$ cat config.mk
export PLATFORM = ihp-sg13g2
export DESIGN_NAME = ex_muldiv_stage
export DESIGN_NICKNAME = d
export VERILOG_FILES = /design/src/rtl/ex_pkg.sv /design/src/rtl/ex_muldiv_stage_muldiv.sv /design/src/rtl/ex_muldiv_stage.sv
export SDC_FILE = /design/constraint.sdc
export NUM_CORES = 2
export LEC_CHECK = 0
export BUFFER_PORTS_ARGS = -buffer_cell sg13g2_buf_2
export CAP_MARGIN = 20
export CORE_UTILIZATION = 30
export CTS_CLUSTER_DIAMETER = 60
export DETAILED_ROUTE_END_ITERATION = 7
export SYNTH_ARGS = -nofsm -noshare
export SYNTH_HDL_FRONTEND = slang
export SYNTH_HIERARCHICAL = 1
export SYNTH_SLANG_ARGS = --single-unit
$ cat constraint.sdc
create_clock -name clk -period 4.5 [get_ports clk]
set_input_delay 0.9 -clock clk [delete_from_list [all_inputs] [get_ports clk]]
set_output_delay 0.9 -clock clk [all_outputs]
set_load 0.02 [all_outputs]
$ cat src/rtl/ex_pkg.sv
// Shared definitions for the execute stage: datapath width, funct codes,
// aluop encodings and the mul/div sequencer state.
package ex_pkg;

  localparam int XLEN = 32;

  // R-type funct codes (imm[5:0])
  localparam logic [5:0] F_SLL   = 6'h00;
  localparam logic [5:0] F_SRL   = 6'h02;
  localparam logic [5:0] F_SRA   = 6'h03;
  localparam logic [5:0] F_MFHI  = 6'h10;
  localparam logic [5:0] F_MFLO  = 6'h12;
  localparam logic [5:0] F_MULT  = 6'h18;
  localparam logic [5:0] F_MULTU = 6'h19;
  localparam logic [5:0] F_DIV   = 6'h1A;
  localparam logic [5:0] F_DIVU  = 6'h1B;
  localparam logic [5:0] F_ADD   = 6'h20;
  localparam logic [5:0] F_ADDU  = 6'h21;
  localparam logic [5:0] F_SUB   = 6'h22;
  localparam logic [5:0] F_SUBU  = 6'h23;
  localparam logic [5:0] F_AND   = 6'h24;
  localparam logic [5:0] F_OR    = 6'h25;
  localparam logic [5:0] F_XOR   = 6'h26;
  localparam logic [5:0] F_NOR   = 6'h27;
  localparam logic [5:0] F_SLT   = 6'h2A;
  localparam logic [5:0] F_SLTU  = 6'h2B;

  // aluop encodings from decode
  localparam logic [1:0] ALUOP_ADD   = 2'b00;
  localparam logic [1:0] ALUOP_SUB   = 2'b01;
  localparam logic [1:0] ALUOP_RTYPE = 2'b10;
  localparam logic [1:0] ALUOP_ADD2  = 2'b11;

  // mul/div operation select (equals funct[1:0] of the issuing instruction)
  localparam logic [1:0] MD_MULT  = 2'b00;
  localparam logic [1:0] MD_MULTU = 2'b01;
  localparam logic [1:0] MD_DIV   = 2'b10;
  localparam logic [1:0] MD_DIVU  = 2'b11;

  typedef enum logic [1:0] {
    MD_IDLE = 2'b00,
    MD_RUN  = 2'b01,
    MD_FIX  = 2'b10
  } md_state_e;

endpackage

$ cat src/rtl/ex_muldiv_stage_muldiv.sv
// Iterative multiply/divide unit with HI/LO registers. One result bit per
// cycle on unsigned magnitudes; signs are applied in a final fixup cycle.
//
// Handshake: start is sampled only while the unit is idle and ce=1; it is
// accepted on that edge and busy rises after it. busy stays high until the
// edge that writes HI/LO. The issuer must hold off dependent reads (and any
// new start) while busy is high; start while busy is ignored.
module muldiv_unit
  import ex_pkg::*;
#(
  parameter int XLEN    = 32,
  parameter int MD_ITER = 32
) (
  input  logic            clk,
  input  logic            rst,
  input  logic            ce,
  input  logic            start,
  input  logic [1:0]      op,
  input  logic [XLEN-1:0] a,
  input  logic [XLEN-1:0] b,
  output logic            busy,
  output logic [XLEN-1:0] hi,
  output logic [XLEN-1:0] lo,
  output md_state_e       state
);

  localparam int CW = $clog2(MD_ITER + 1);

  md_state_e         state_q;
  logic [CW-1:0]     cnt_q;
  logic              is_div_q;
  logic              neg_q;    // negate product / quotient
  logic              rneg_q;   // negate remainder (dividend sign)
  logic [XLEN-1:0]   acc_q;    // product high half / partial remainder
  logic [XLEN-1:0]   qr_q;     // multiplier shifting out / quotient shifting in
  logic [XLEN-1:0]   b_q;      // multiplicand / divisor magnitude
  logic [XLEN-1:0]   hi_q, lo_q;

  logic [XLEN-1:0]   acc_d, qr_d;
  logic              signed_op;
  logic [XLEN-1:0]   mag_a, mag_b;
  logic [XLEN:0]     add_sum, shifted;
  logic              no_borrow;
  logic [2*XLEN-1:0] prod_fix;
  logic [XLEN-1:0]   quo_fix, rem_fix;

  // Operand magnitudes captured at issue; unsigned ops pass through
  always_comb begin
    signed_op = ~op[0];
    mag_a     = (signed_op && a[XLEN-1]) ? -a : a;
    mag_b     = (signed_op && b[XLEN-1]) ? -b : b;
  end

  // One iteration: shift-add for multiply, restoring shift-subtract for divide
  always_comb begin
    add_sum   = {1'b0, acc_q} + (qr_q[0] ? {1'b0, b_q} : '0);
    shifted   = {acc_q, qr_q[XLEN-1]};
    no_borrow = (shifted >= {1'b0, b_q});
    if (is_div_q) begin
      acc_d = no_borrow ? (shifted[XLEN-1:0] - b_q) : shifted[XLEN-1:0];
      qr_d  = {qr_q[XLEN-2:0], no_borrow};
    end else begin
      acc_d = add_sum[XLEN:1];
      qr_d  = {add_sum[0], qr_q[XLEN-1:1]};
    end
  end

  // Sign fixup of the finished magnitudes
  always_comb begin
    prod_fix = neg_q  ? -{acc_q, qr_q} : {acc_q, qr_q};
    quo_fix  = neg_q  ? -qr_q  : qr_q;
    rem_fix  = rneg_q ? -acc_q : acc_q;
  end

  // Sequencer IDLE -> RUN (MD_ITER cycles) -> FIX -> IDLE; ce freezes everything
  always_ff @(posedge clk) begin
    if (rst) begin
      state_q  <= MD_IDLE;
      cnt_q    <= '0;
      is_div_q <= 1'b0;
      neg_q    <= 1'b0;
      rneg_q   <= 1'b0;
      acc_q    <= '0;
      qr_q     <= '0;
      b_q      <= '0;
      hi_q     <= '0;
      lo_q     <= '0;
    end else if (ce) begin
      case (state_q)
        MD_IDLE: begin
          if (start) begin
            state_q  <= MD_RUN;
            cnt_q    <= '0;
            is_div_q <= op[1];
            neg_q    <= signed_op & (a[XLEN-1] ^ b[XLEN-1]);
            rneg_q   <= signed_op & a[XLEN-1];
            acc_q    <= '0;
            qr_q     <= mag_a;
            b_q      <= mag_b;
          end
        end
        MD_RUN: begin
          acc_q <= acc_d;
          qr_q  <= qr_d;
          cnt_q <= cnt_q + CW'(1);
          if (cnt_q == CW'(MD_ITER - 1)) state_q <= MD_FIX;
        end
        MD_FIX: begin
          if (is_div_q) begin
            hi_q <= rem_fix;
            lo_q <= quo_fix;
          end else begin
            hi_q <= prod_fix[2*XLEN-1:XLEN];
            lo_q <= prod_fix[XLEN-1:0];
          end
          state_q <= MD_IDLE;
        end
        default: state_q <= MD_IDLE;
      endcase
    end
  end

  assign busy  = (state_q != MD_IDLE);
  assign hi    = hi_q;
  assign lo    = lo_q;
  assign state = state_q;

endmodule

$ cat src/rtl/ex_muldiv_stage.sv
// MIPS execute stage: operand select, ALU/shifter, branch target adder,
// background mul/div unit and the EX/MEM pipeline register.
module ex_muldiv_stage
  import ex_pkg::*;
#(
  parameter int XLEN    = 32,
  parameter int MD_ITER = 32
) (
  input  logic            clk,
  input  logic            rst,
  input  logic            ce,
  input  logic [XLEN-1:0] pc,
  input  logic [XLEN-1:0] regdata_rs,
  input  logic [XLEN-1:0] regdata_rt,
  input  logic [XLEN-1:0] imm,
  input  logic [4:0]      rt,
  input  logic [4:0]      rd,
  input  logic [1:0]      wb,
  input  logic [2:0]      m,
  input  logic            alusrc,
  input  logic            regdst,
  input  logic [1:0]      aluop,
  input  logic            flush,
  output logic            stall,
  output logic [XLEN-1:0] exmem_alu,
  output logic [XLEN-1:0] exmem_store,
  output logic [XLEN-1:0] exmem_target,
  output logic            exmem_zero,
  output logic [4:0]      exmem_dst,
  output logic [1:0]      exmem_wb,
  output logic [2:0]      exmem_m,
  output md_state_e       md_state
);

  logic [5:0]      funct;
  logic [4:0]      shamt;
  logic [XLEN-1:0] op_b;
  logic [XLEN-1:0] alu_res;
  logic            is_rtype, is_md_issue, md_dep, md_start, md_busy;
  logic [XLEN-1:0] md_hi, md_lo;

  logic [XLEN-1:0] alu_q, store_q, target_q;
  logic            zero_q;
  logic [4:0]      dst_q;
  logic [1:0]      wb_q;
  logic [2:0]      m_q;

  assign funct       = imm[5:0];
  assign shamt       = imm[10:6];
  assign op_b        = alusrc ? imm : regdata_rt;
  assign is_rtype    = (aluop == ALUOP_RTYPE);
  assign is_md_issue = is_rtype && (funct inside {F_MULT, F_MULTU, F_DIV, F_DIVU});
  assign md_dep      = is_rtype && (funct inside {F_MFHI, F_MFLO, F_MULT, F_MULTU, F_DIV, F_DIVU});

  // A HI/LO reader or a second mul/div waits in EX until the unit is idle
  assign stall    = md_busy & md_dep & ~flush;
  assign md_start = is_md_issue & ~flush & ~stall;

  muldiv_unit #(
    .XLEN    (XLEN),
    .MD_ITER (MD_ITER)
  ) u_muldiv (
    .clk   (clk),
    .rst   (rst),
    .ce    (ce),
    .start (md_start),
    .op    (funct[1:0]),
    .a     (regdata_rs),
    .b     (regdata_rt),
    .busy  (md_busy),
    .hi    (md_hi),
    .lo    (md_lo),
    .state (md_state)
  );

  // ALU and shifter; unknown R-type functs produce zero
  always_comb begin
    alu_res = '0;
    case (aluop)
      ALUOP_SUB: alu_res = regdata_rs - op_b;
      ALUOP_RTYPE: begin
        case (funct)
          F_ADD, F_ADDU: alu_res = regdata_rs + op_b;
          F_SUB, F_SUBU: alu_res = regdata_rs - op_b;
          F_AND:  alu_res = regdata_rs & op_b;
          F_OR:   alu_res = regdata_rs | op_b;
          F_XOR:  alu_res = regdata_rs ^ op_b;
          F_NOR:  alu_res = ~(regdata_rs | op_b);
          F_SLT:  alu_res = {{(XLEN-1){1'b0}}, ($signed(regdata_rs) < $signed(op_b))};
          F_SLTU: alu_res = {{(XLEN-1){1'b0}}, (regdata_rs < op_b)};
          F_SLL:  alu_res = regdata_rt << shamt;
          F_SRL:  alu_res = regdata_rt >> shamt;
          F_SRA:  alu_res = $signed(regdata_rt) >>> shamt;
          F_MFHI: alu_res = md_hi;
          F_MFLO: alu_res = md_lo;
          default: alu_res = '0;
        endcase
      end
      default: alu_res = regdata_rs + op_b;
    endcase
  end

  // EX/MEM register; bubbles (flush, stall, mul/div issue) clear wb and m
  always_ff @(posedge clk) begin
    if (rst) begin
      alu_q    <= '0;
      store_q  <= '0;
      target_q <= '0;
      zero_q   <= 1'b0;
      dst_q    <= '0;
      wb_q     <= '0;
      m_q      <= '0;
    end else if (ce) begin
      alu_q    <= alu_res;
      store_q  <= regdata_rt;
      target_q <= pc + (imm << 2);
      zero_q   <= (alu_res == '0);
      dst_q    <= regdst ? rd : rt;
      wb_q     <= (flush | stall | is_md_issue) ? 2'b00  : wb;
      m_q      <= (flush | stall | is_md_issue) ? 3'b000 : m;
    end
  end

  assign exmem_alu    = alu_q;
  assign exmem_store  = store_q;
  assign exmem_target = target_q;
  assign exmem_zero   = zero_q;
  assign exmem_dst    = dst_q;
  assign exmem_wb     = wb_q;
  assign exmem_m      = m_q;

endmodule
# ---- After elaboration in Yosys (flattened, before gate mapping)
# Cells that the tools add are included.
# Widths: inputs -> output; s select.
dict set report word_totals {
  regBits 278
  out_inout_bits 110
  wordCells 118
}
dict set report classes {
  addsub 11
  order_cmp 3
  n_eq_ne 25
  shifts 3
  muxes 26
  bitwise_logic 16
  reduce_logical 17
}
# cell n
set op_table {}
lappend op_table {{$mux 32} 13}
lappend op_table {{$pmux 32 s13} 1}
lappend op_table {{$pmux 32 s2} 3}
lappend op_table {{$neg 32->32} 4}
lappend op_table {{$add 32x32->32} 2}
lappend op_table {{$lt 32x32->1} 2}
lappend op_table {{$mux 64} 1}
lappend op_table {{$neg 64->64} 1}
lappend op_table {{$sub 32x32->32} 2}
lappend op_table {{$eq 6x6->1 const B} 10}
lappend op_table {{$eq 6x5->1 const B} 7}
lappend op_table {{$add 32x33->33} 1}
lappend op_table {{$ge 33x32->1} 1}
lappend op_table {{$and 32x32->32} 1}
lappend op_table {{$logic_not 32->1} 1}
lappend op_table {{$not 32->32} 1}
lappend op_table {{$or 32x32->32} 1}
lappend op_table {{$shl 32x5->32} 1}
lappend op_table {{$shr 32x5->32} 1}
lappend op_table {{$sshr 32x5->32} 1}
lappend op_table {{$xor 32x32->32} 1}
lappend op_table {{$eq 6x2->1 const B} 2}
lappend op_table {{$pmux 6 s2} 1}
lappend op_table {{$reduce_and 3->1} 3}
lappend op_table {{other kinds (22)} 39}

# ---- Depth between registers and ports, before layout
dict set report logic_depth {
  depth_word 9
  mapped_depth 25
}

# ---- By module
# Netlist, hierarchy kept.
# mod n_inst cells_per_inst area_each_um2 seq_area_each_um2
set by_module_without_submodules {}
lappend by_module_without_submodules {ex_muldiv_stage 1 2452 29574.9 5241.8}
lappend by_module_without_submodules {muldiv_unit 1 2279 28016.1 8377.1}

# ---- Worst setup path after synthesis
# OpenSTA, ideal clock, no wires.
dict set report synth_timing {
  kind {input port to flip-flop}
  startpoint {input alusrc}
  endpoint {register zero_q (netlist: exmem_zero)}
  setup_ps 117
  arrival_ps 3703
  required_time_ps 4383
  setup_slack_ps 679
  stages 25
  path_buffers 8
  cell_sequence {buf_16 > mux2_1 > buf_8 > a22oi_1 > buf_2 > a21oi_1 > a221oi_1 > buf_8 > or4_1 > buf_4 > a221oi_1 > buf_2 > a21o_2 > nand4_1 > and3_1 > buf_4 > nor4_2 > or4_2 > a21oi_2 > buf_8 > nor4_1 > or4_1 > mux2_1 > a221oi_1 > a21o_1}
}
dict set report synth_via {
  elab_chain_cells 6
  elab_cells_between_ends 12
  cone_classes {add/sub: 2; order compare: 2; mux: 3; bitwise: 4; reduce/logical: 1}
}
# item line_no
set synth_rtl {}
lappend synth_rtl {{from (decl)} ex_muldiv_stage.sv:20} ;# input logic alusrc,
lappend synth_rtl {{$mux 32 *} ex_muldiv_stage.sv:50} ;# assign op_b = alusrc ? imm : regdata_rt;
lappend synth_rtl {{branches (longest 3 deep; another with $sub 32x32->32)} -}
lappend synth_rtl {{$pmux 32 s2 *} ex_muldiv_stage.sv:79} ;# case (aluop)
lappend synth_rtl {{$logic_not 32->1 *} ex_muldiv_stage.sv:117} ;# zero_q <= (alu_res == '0);
lappend synth_rtl {{to (signal assigned)} ex_muldiv_stage.sv:117}
lappend synth_rtl {{to (decl)} ex_muldiv_stage.sv:43} ;# logic zero_q;
# Every way passes the cells marked *.
# A chain may end at the register's enable or synchronous reset.

# ---- Final worst setup path
# Same ends and word-level chain as after synthesis.

==> results.md <==
Run status:
- The flow ran to the end, but the final reports show violations.
- The checks that failed: fanout limit.

Timing:
- The transition time at the pin with the least slew margin is 0.801 ns.
- Setup slack closes at 0.252 ns.
- Setup repair after global routing left no endpoint under its margin.
- The achievable clock frequency is 235 MHz.
- The post-route clock period utilization is roughly 94%.
- The max-fanout violation count was 1.
- The relative max-transition margin is approximately two thirds.
- Between clock sinks in the finished design, the worst skew comes to 0.0165 ns.
- The final-report setup violation count is 0.
- The hold violation count in the final report is 0.
- The worst path needs 4.25 ns of the cycle, external delays included.
- The max-slew violation count is 0.
- The setup TNS is 0 ns.

Worst setup path:
- The critical-path cell with the highest stage delay is sg13g2_a221oi_1.
- The critical path endpoint category is a flop.
- The worst setup path is launched from an input pin.
- At the worst endpoint, the required time is between 4 and 5 ns.
- For this run, the slowest stage of the critical path takes 0.36 ns.
- The maximum fanout count along the critical path is 8.
- Data arrives at the worst endpoint at 4.44 ns.
- Walking the worst path, the cells encountered are buf_2, buf_2, buf_1, mux2_1, xnor2_1, nor2_2, nand3_1, or4_1, a221oi_1, a21o_2, nand4_1, and3_1, nor4_2, or4_2, a21oi_2, nor4_1, or4_1, mux2_1, a221oi_1, a21o_1.
- The critical path is of the in2reg type.

Clocking:
- The buffer type at the clock tree root is sg13g2_buf_16.
- The TritonCTS buffer count is 60.
- Clock latency on the worst-skew pair, taken at its later pin, is between 0.3 and 0.4 ns.
- After clock tree synthesis, the clock-pin slew on the worst setup and hold paths is ~0.030 ns.
- The TritonCTS clock tree is done.
- The clock passes through at most 3 buffers.
- Once the clock tree was built, the setup fixing pass inserted 0 buffers.
- The count of cells resized by post-cts repair is 0.
- The H-tree depth is 3.
- After clock tree synthesis, the flow added hold-fix buffers numbering 0.
- CTS saw ~280 sinks.

Route:
- The pre-antenna-repair detailed-routing pass consisted of 5 iterations.
- The final antenna-violating net count is 0.
- The number of DRC violations after detailed routing is 0.
- Dividing the detail-routed wire length by the instance count gives 34.7 um.
- After detailed routing, the total wire length is 184000 um.
- In the routed layout, each cell is associated on average with a via count of 6.81.
- The iteration-0 DRC count of the detailed router is 3341.
- For this block, the via count after detailed routing is between 30000 and 40000.

Floorplanning:
- The flow inserted 0 tap cells.
- The chip height is 473 um.
- The total die area is 0.224 mm^2.
- The die is 473 um wide.
- The region available for standard cell placement spans between 0.15 and 0.2 mm^2.
- The effective utilization at floorplan is 30.3%.
- In this run the core area contains 115 standard-cell rows.
- The top-level port count is 261.

Power:
- The share of total power consumed by net switching is around a quarter.
- Cell internal power was estimated by the tool at ~6.4 mW.
- The analysis attributes to net switching a power of 2.05 mW.
- The cell area power density is 131 mW/mm^2.
- Per report_power, the clock group accounts for 40.2% of the total.
- The combinational fraction of design power is 18.6%.
- In this run the static leakage power is 8100 nW.
- The design draws roughly 8.4 mW.
- VDD sags by at most 4.81 mV.
- The part of the total power dissipated in sequential elements is between 40% and 50%.

Yosys:
- The synthesized netlist devotes 28.7% of its cell area to simple gates.
- The synthesized area per cell is 12.2 um^2.
- After synthesis, flip-flops and latches occupy 23.6% of the total area.
- By count the netlist is led by sg13g2_nand2_1, sg13g2_nor2_1, sg13g2_buf_1.
- After Yosys synthesis, XOR and XNOR cells account for 9.12% of the synthesized area.
- The count of warnings emitted by yosys is 4.
- The most common cell in the synthesized netlist is sg13g2_nand2_1.
- Yosys attributes the largest share of cell area to sg13g2_dfrbpq_1, sg13g2_xnor2_1, sg13g2_a21oi_1.
- For this run, the leading register cell type out of synthesis is sg13g2_dfrbpq_1.
- Of the post-synthesis cell area, the part taken by muxes is around 7.9%.
- Summing the areas of all compound-gate instances in the mapped netlist gives 20.4% of the synthesized area.
- The register bit total from synthesis is 278.
- The synthesized netlist occupies a cell area of 0.0576 mm^2.
- Of all cell types, the one taking the most synthesized area is sg13g2_dfrbpq_1.
- The netlist uses 40 different library cells.
- The synthesized instance count is 4731.
- The area fraction of the dominant cell type after synthesis is roughly a quarter.
- The combinational family with the most area after synthesis is simple AND/OR/NAND/NOR gates.

Placed design:
- The placement-stage worst setup slack is 0.0526 ns.
- The congestion estimate from routability-driven global placement came to about 0.63.
- Counting tap cells, the placed design contains a total of 5190 instances.
- The HPWL after detailed placement is between 150000 and 200000 um.
- The count of buffers inserted at the top-level ports is 260.

GRT:
- The initial antenna violation count is 7.
- Entering global routing, the biggest net connects 9 pins.
- In the global route stage, Metal3 resource usage came out at 16.9%.
- For this run the aggregate overflow at the end of global routing stands at 0.
- The first global-routing pass estimated 262000 um of wire.
- The overall global routing resource usage is 10.2%.
- The global routing usage on Metal2 is around a quarter.
- The number of global-route vias before repair was 34000.
- In this run the most used layer during global routing was Metal2.
- The Metal4 track demand over resource in global routing is less than 1%.

Hold path:
- The type of the worst min-delay path is reg2reg.

Flow run:
- The tool flagged a number of max-cap violations equal to 0.

Layout:
- The final cell utilization of the core is 33.8%.
- The layout net count is 5403.
- The post-route netlist has 7.86% of its cells at a drive strength greater than 1.
- Relative to the synthesized area, the layout overhead comes to 11.7%.
- The count of non-filler cells in the finished layout is 5296.
metrics by stage:
| step | hold slack, ns | instance area [um^2] |
|---|---|---|
| floorplan | 0.273 | 59600 |
| global placement | 0.289 | 60900 |
| detailed placement | 0.296 | 60900 |
| CTS | 0.305 | 64300 |
| global route | 0.320 | 64400 |
| finish | 0.302 | 64400 |
layout by cell type, fill, tap and decap left out, types with 12 or more instances in the layout:
master           netlist  final
sg13g2_or2_1          51     51
sg13g2_nand2b_1       81     81
sg13g2_mux4_1         49     49
sg13g2_and4_1         13     13
sg13g2_nor4_2         12     12
sg13g2_inv_1         146    154
sg13g2_tiehi           2    278
sg13g2_xor2_1         72     72
sg13g2_buf_16          1     67
sg13g2_nand3_1       141    141
sg13g2_o21ai_1       404    404
sg13g2_buf_8          14     13
sg13g2_a221oi_1       87     87
sg13g2_buf_2          79    285
sg13g2_dfrbpq_1      278    278
sg13g2_a21o_1         87     87
sg13g2_a21oi_1       453    453
sg13g2_nand4_1        53     53
sg13g2_and2_1         93     93
sg13g2_nor4_1         46     46
sg13g2_xnor2_1       290    290
sg13g2_nand2_1       550    550
sg13g2_or3_1          19     19
sg13g2_nor3_1        184    184
sg13g2_nand3b_1       18     18
sg13g2_mux2_1        147    147
sg13g2_a22oi_1       140    140
sg13g2_and3_1         29     29
sg13g2_nor2_1        538    538
sg13g2_nor2b_1        98     98
sg13g2_buf_1         494    511
worst max-delay path, delay by kind of cell:
kind | cells | cell delay, ns
mux | 2 | 0.38
buf+inv | 3 | 0.41
compound gates | 5 | 1.05
xor+xnor | 1 | 0.14
simple gates | 9 | 1.53
worst paths after layout:
path                                      start                              end  slack (ns)  cells past startpoint
setup / recovery                         alusrc          exmem_zero$_SDFFE_PP0P_        0.25                     20
hold / removal     exmem_store[27]$_SDFFE_PP0P_     exmem_store[27]$_SDFFE_PP0P_        0.30                      2
setup reg to reg  u_muldiv/qr_q[0]$_SDFFE_PP0P_  u_muldiv/acc_q[28]$_SDFFE_PP0P_        1.50                     16
hold reg to reg    exmem_store[27]$_SDFFE_PP0P_     exmem_store[27]$_SDFFE_PP0P_        0.30                      2
registers in the layout (all words and copies together) (netlist names), 2 cells and up:
| signal | flops |
|---|---|
| exmem_target | 32 |
| exmem_dst | 5 |
| u_muldiv/lo | 32 |
| exmem_m | 3 |
| u_muldiv/hi | 32 |
| u_muldiv/cnt_q | 6 |
| exmem_store | 32 |
| exmem_alu | 32 |
| u_muldiv/qr_q | 32 |
| exmem_wb | 2 |
| u_muldiv/b_q | 32 |
| u_muldiv/acc_q | 32 |
| u_muldiv/state | 2 |
cell families after synthesis:
| logic type | after synthesis |
|---|---|
| AND/OR/NAND/NOR | 1951 |
| AO/OA/AOI/OAI | 1178 |
| buffers and inverters | 764 |
| XOR/XNOR | 362 |
| flip-flops | 278 |
| multiplexers | 196 |
| other | 2 |
metal layers:
metal	wire, um	vias to the layer above
Metal5	1910	-
Metal4	16200	138
Metal3	83500	1900
Metal2	82000	16900
Metal1	-	17200
layout make-up:
type,instances,area [um^2]
antenna,6,32.7
clock buffer,77,3270
timing repair buffer,800,6380
inverter,147,802
tie,278,2020
sequential,278,13600
fill,12900,126000
multi-input combinational,3687,38100
clock inverter,23,171
power by group through the flow:
| stage | Sequential, mW | Combinational [mW] | Clock (mW) |
|---|---|---|---|
| global route | 3.48 | 1.69 | 3.50 |
| finish | 3.47 | 1.57 | 3.39 |
| detailed placement | 3.50 | 1.53 | 0 |
| CTS | 3.47 | 1.54 | 3.38 |
| global placement | 3.50 | 1.52 | 0 |
| floorplan | 3.53 | 1.04 | 0 |
Power figures use the tool's default switching activity.
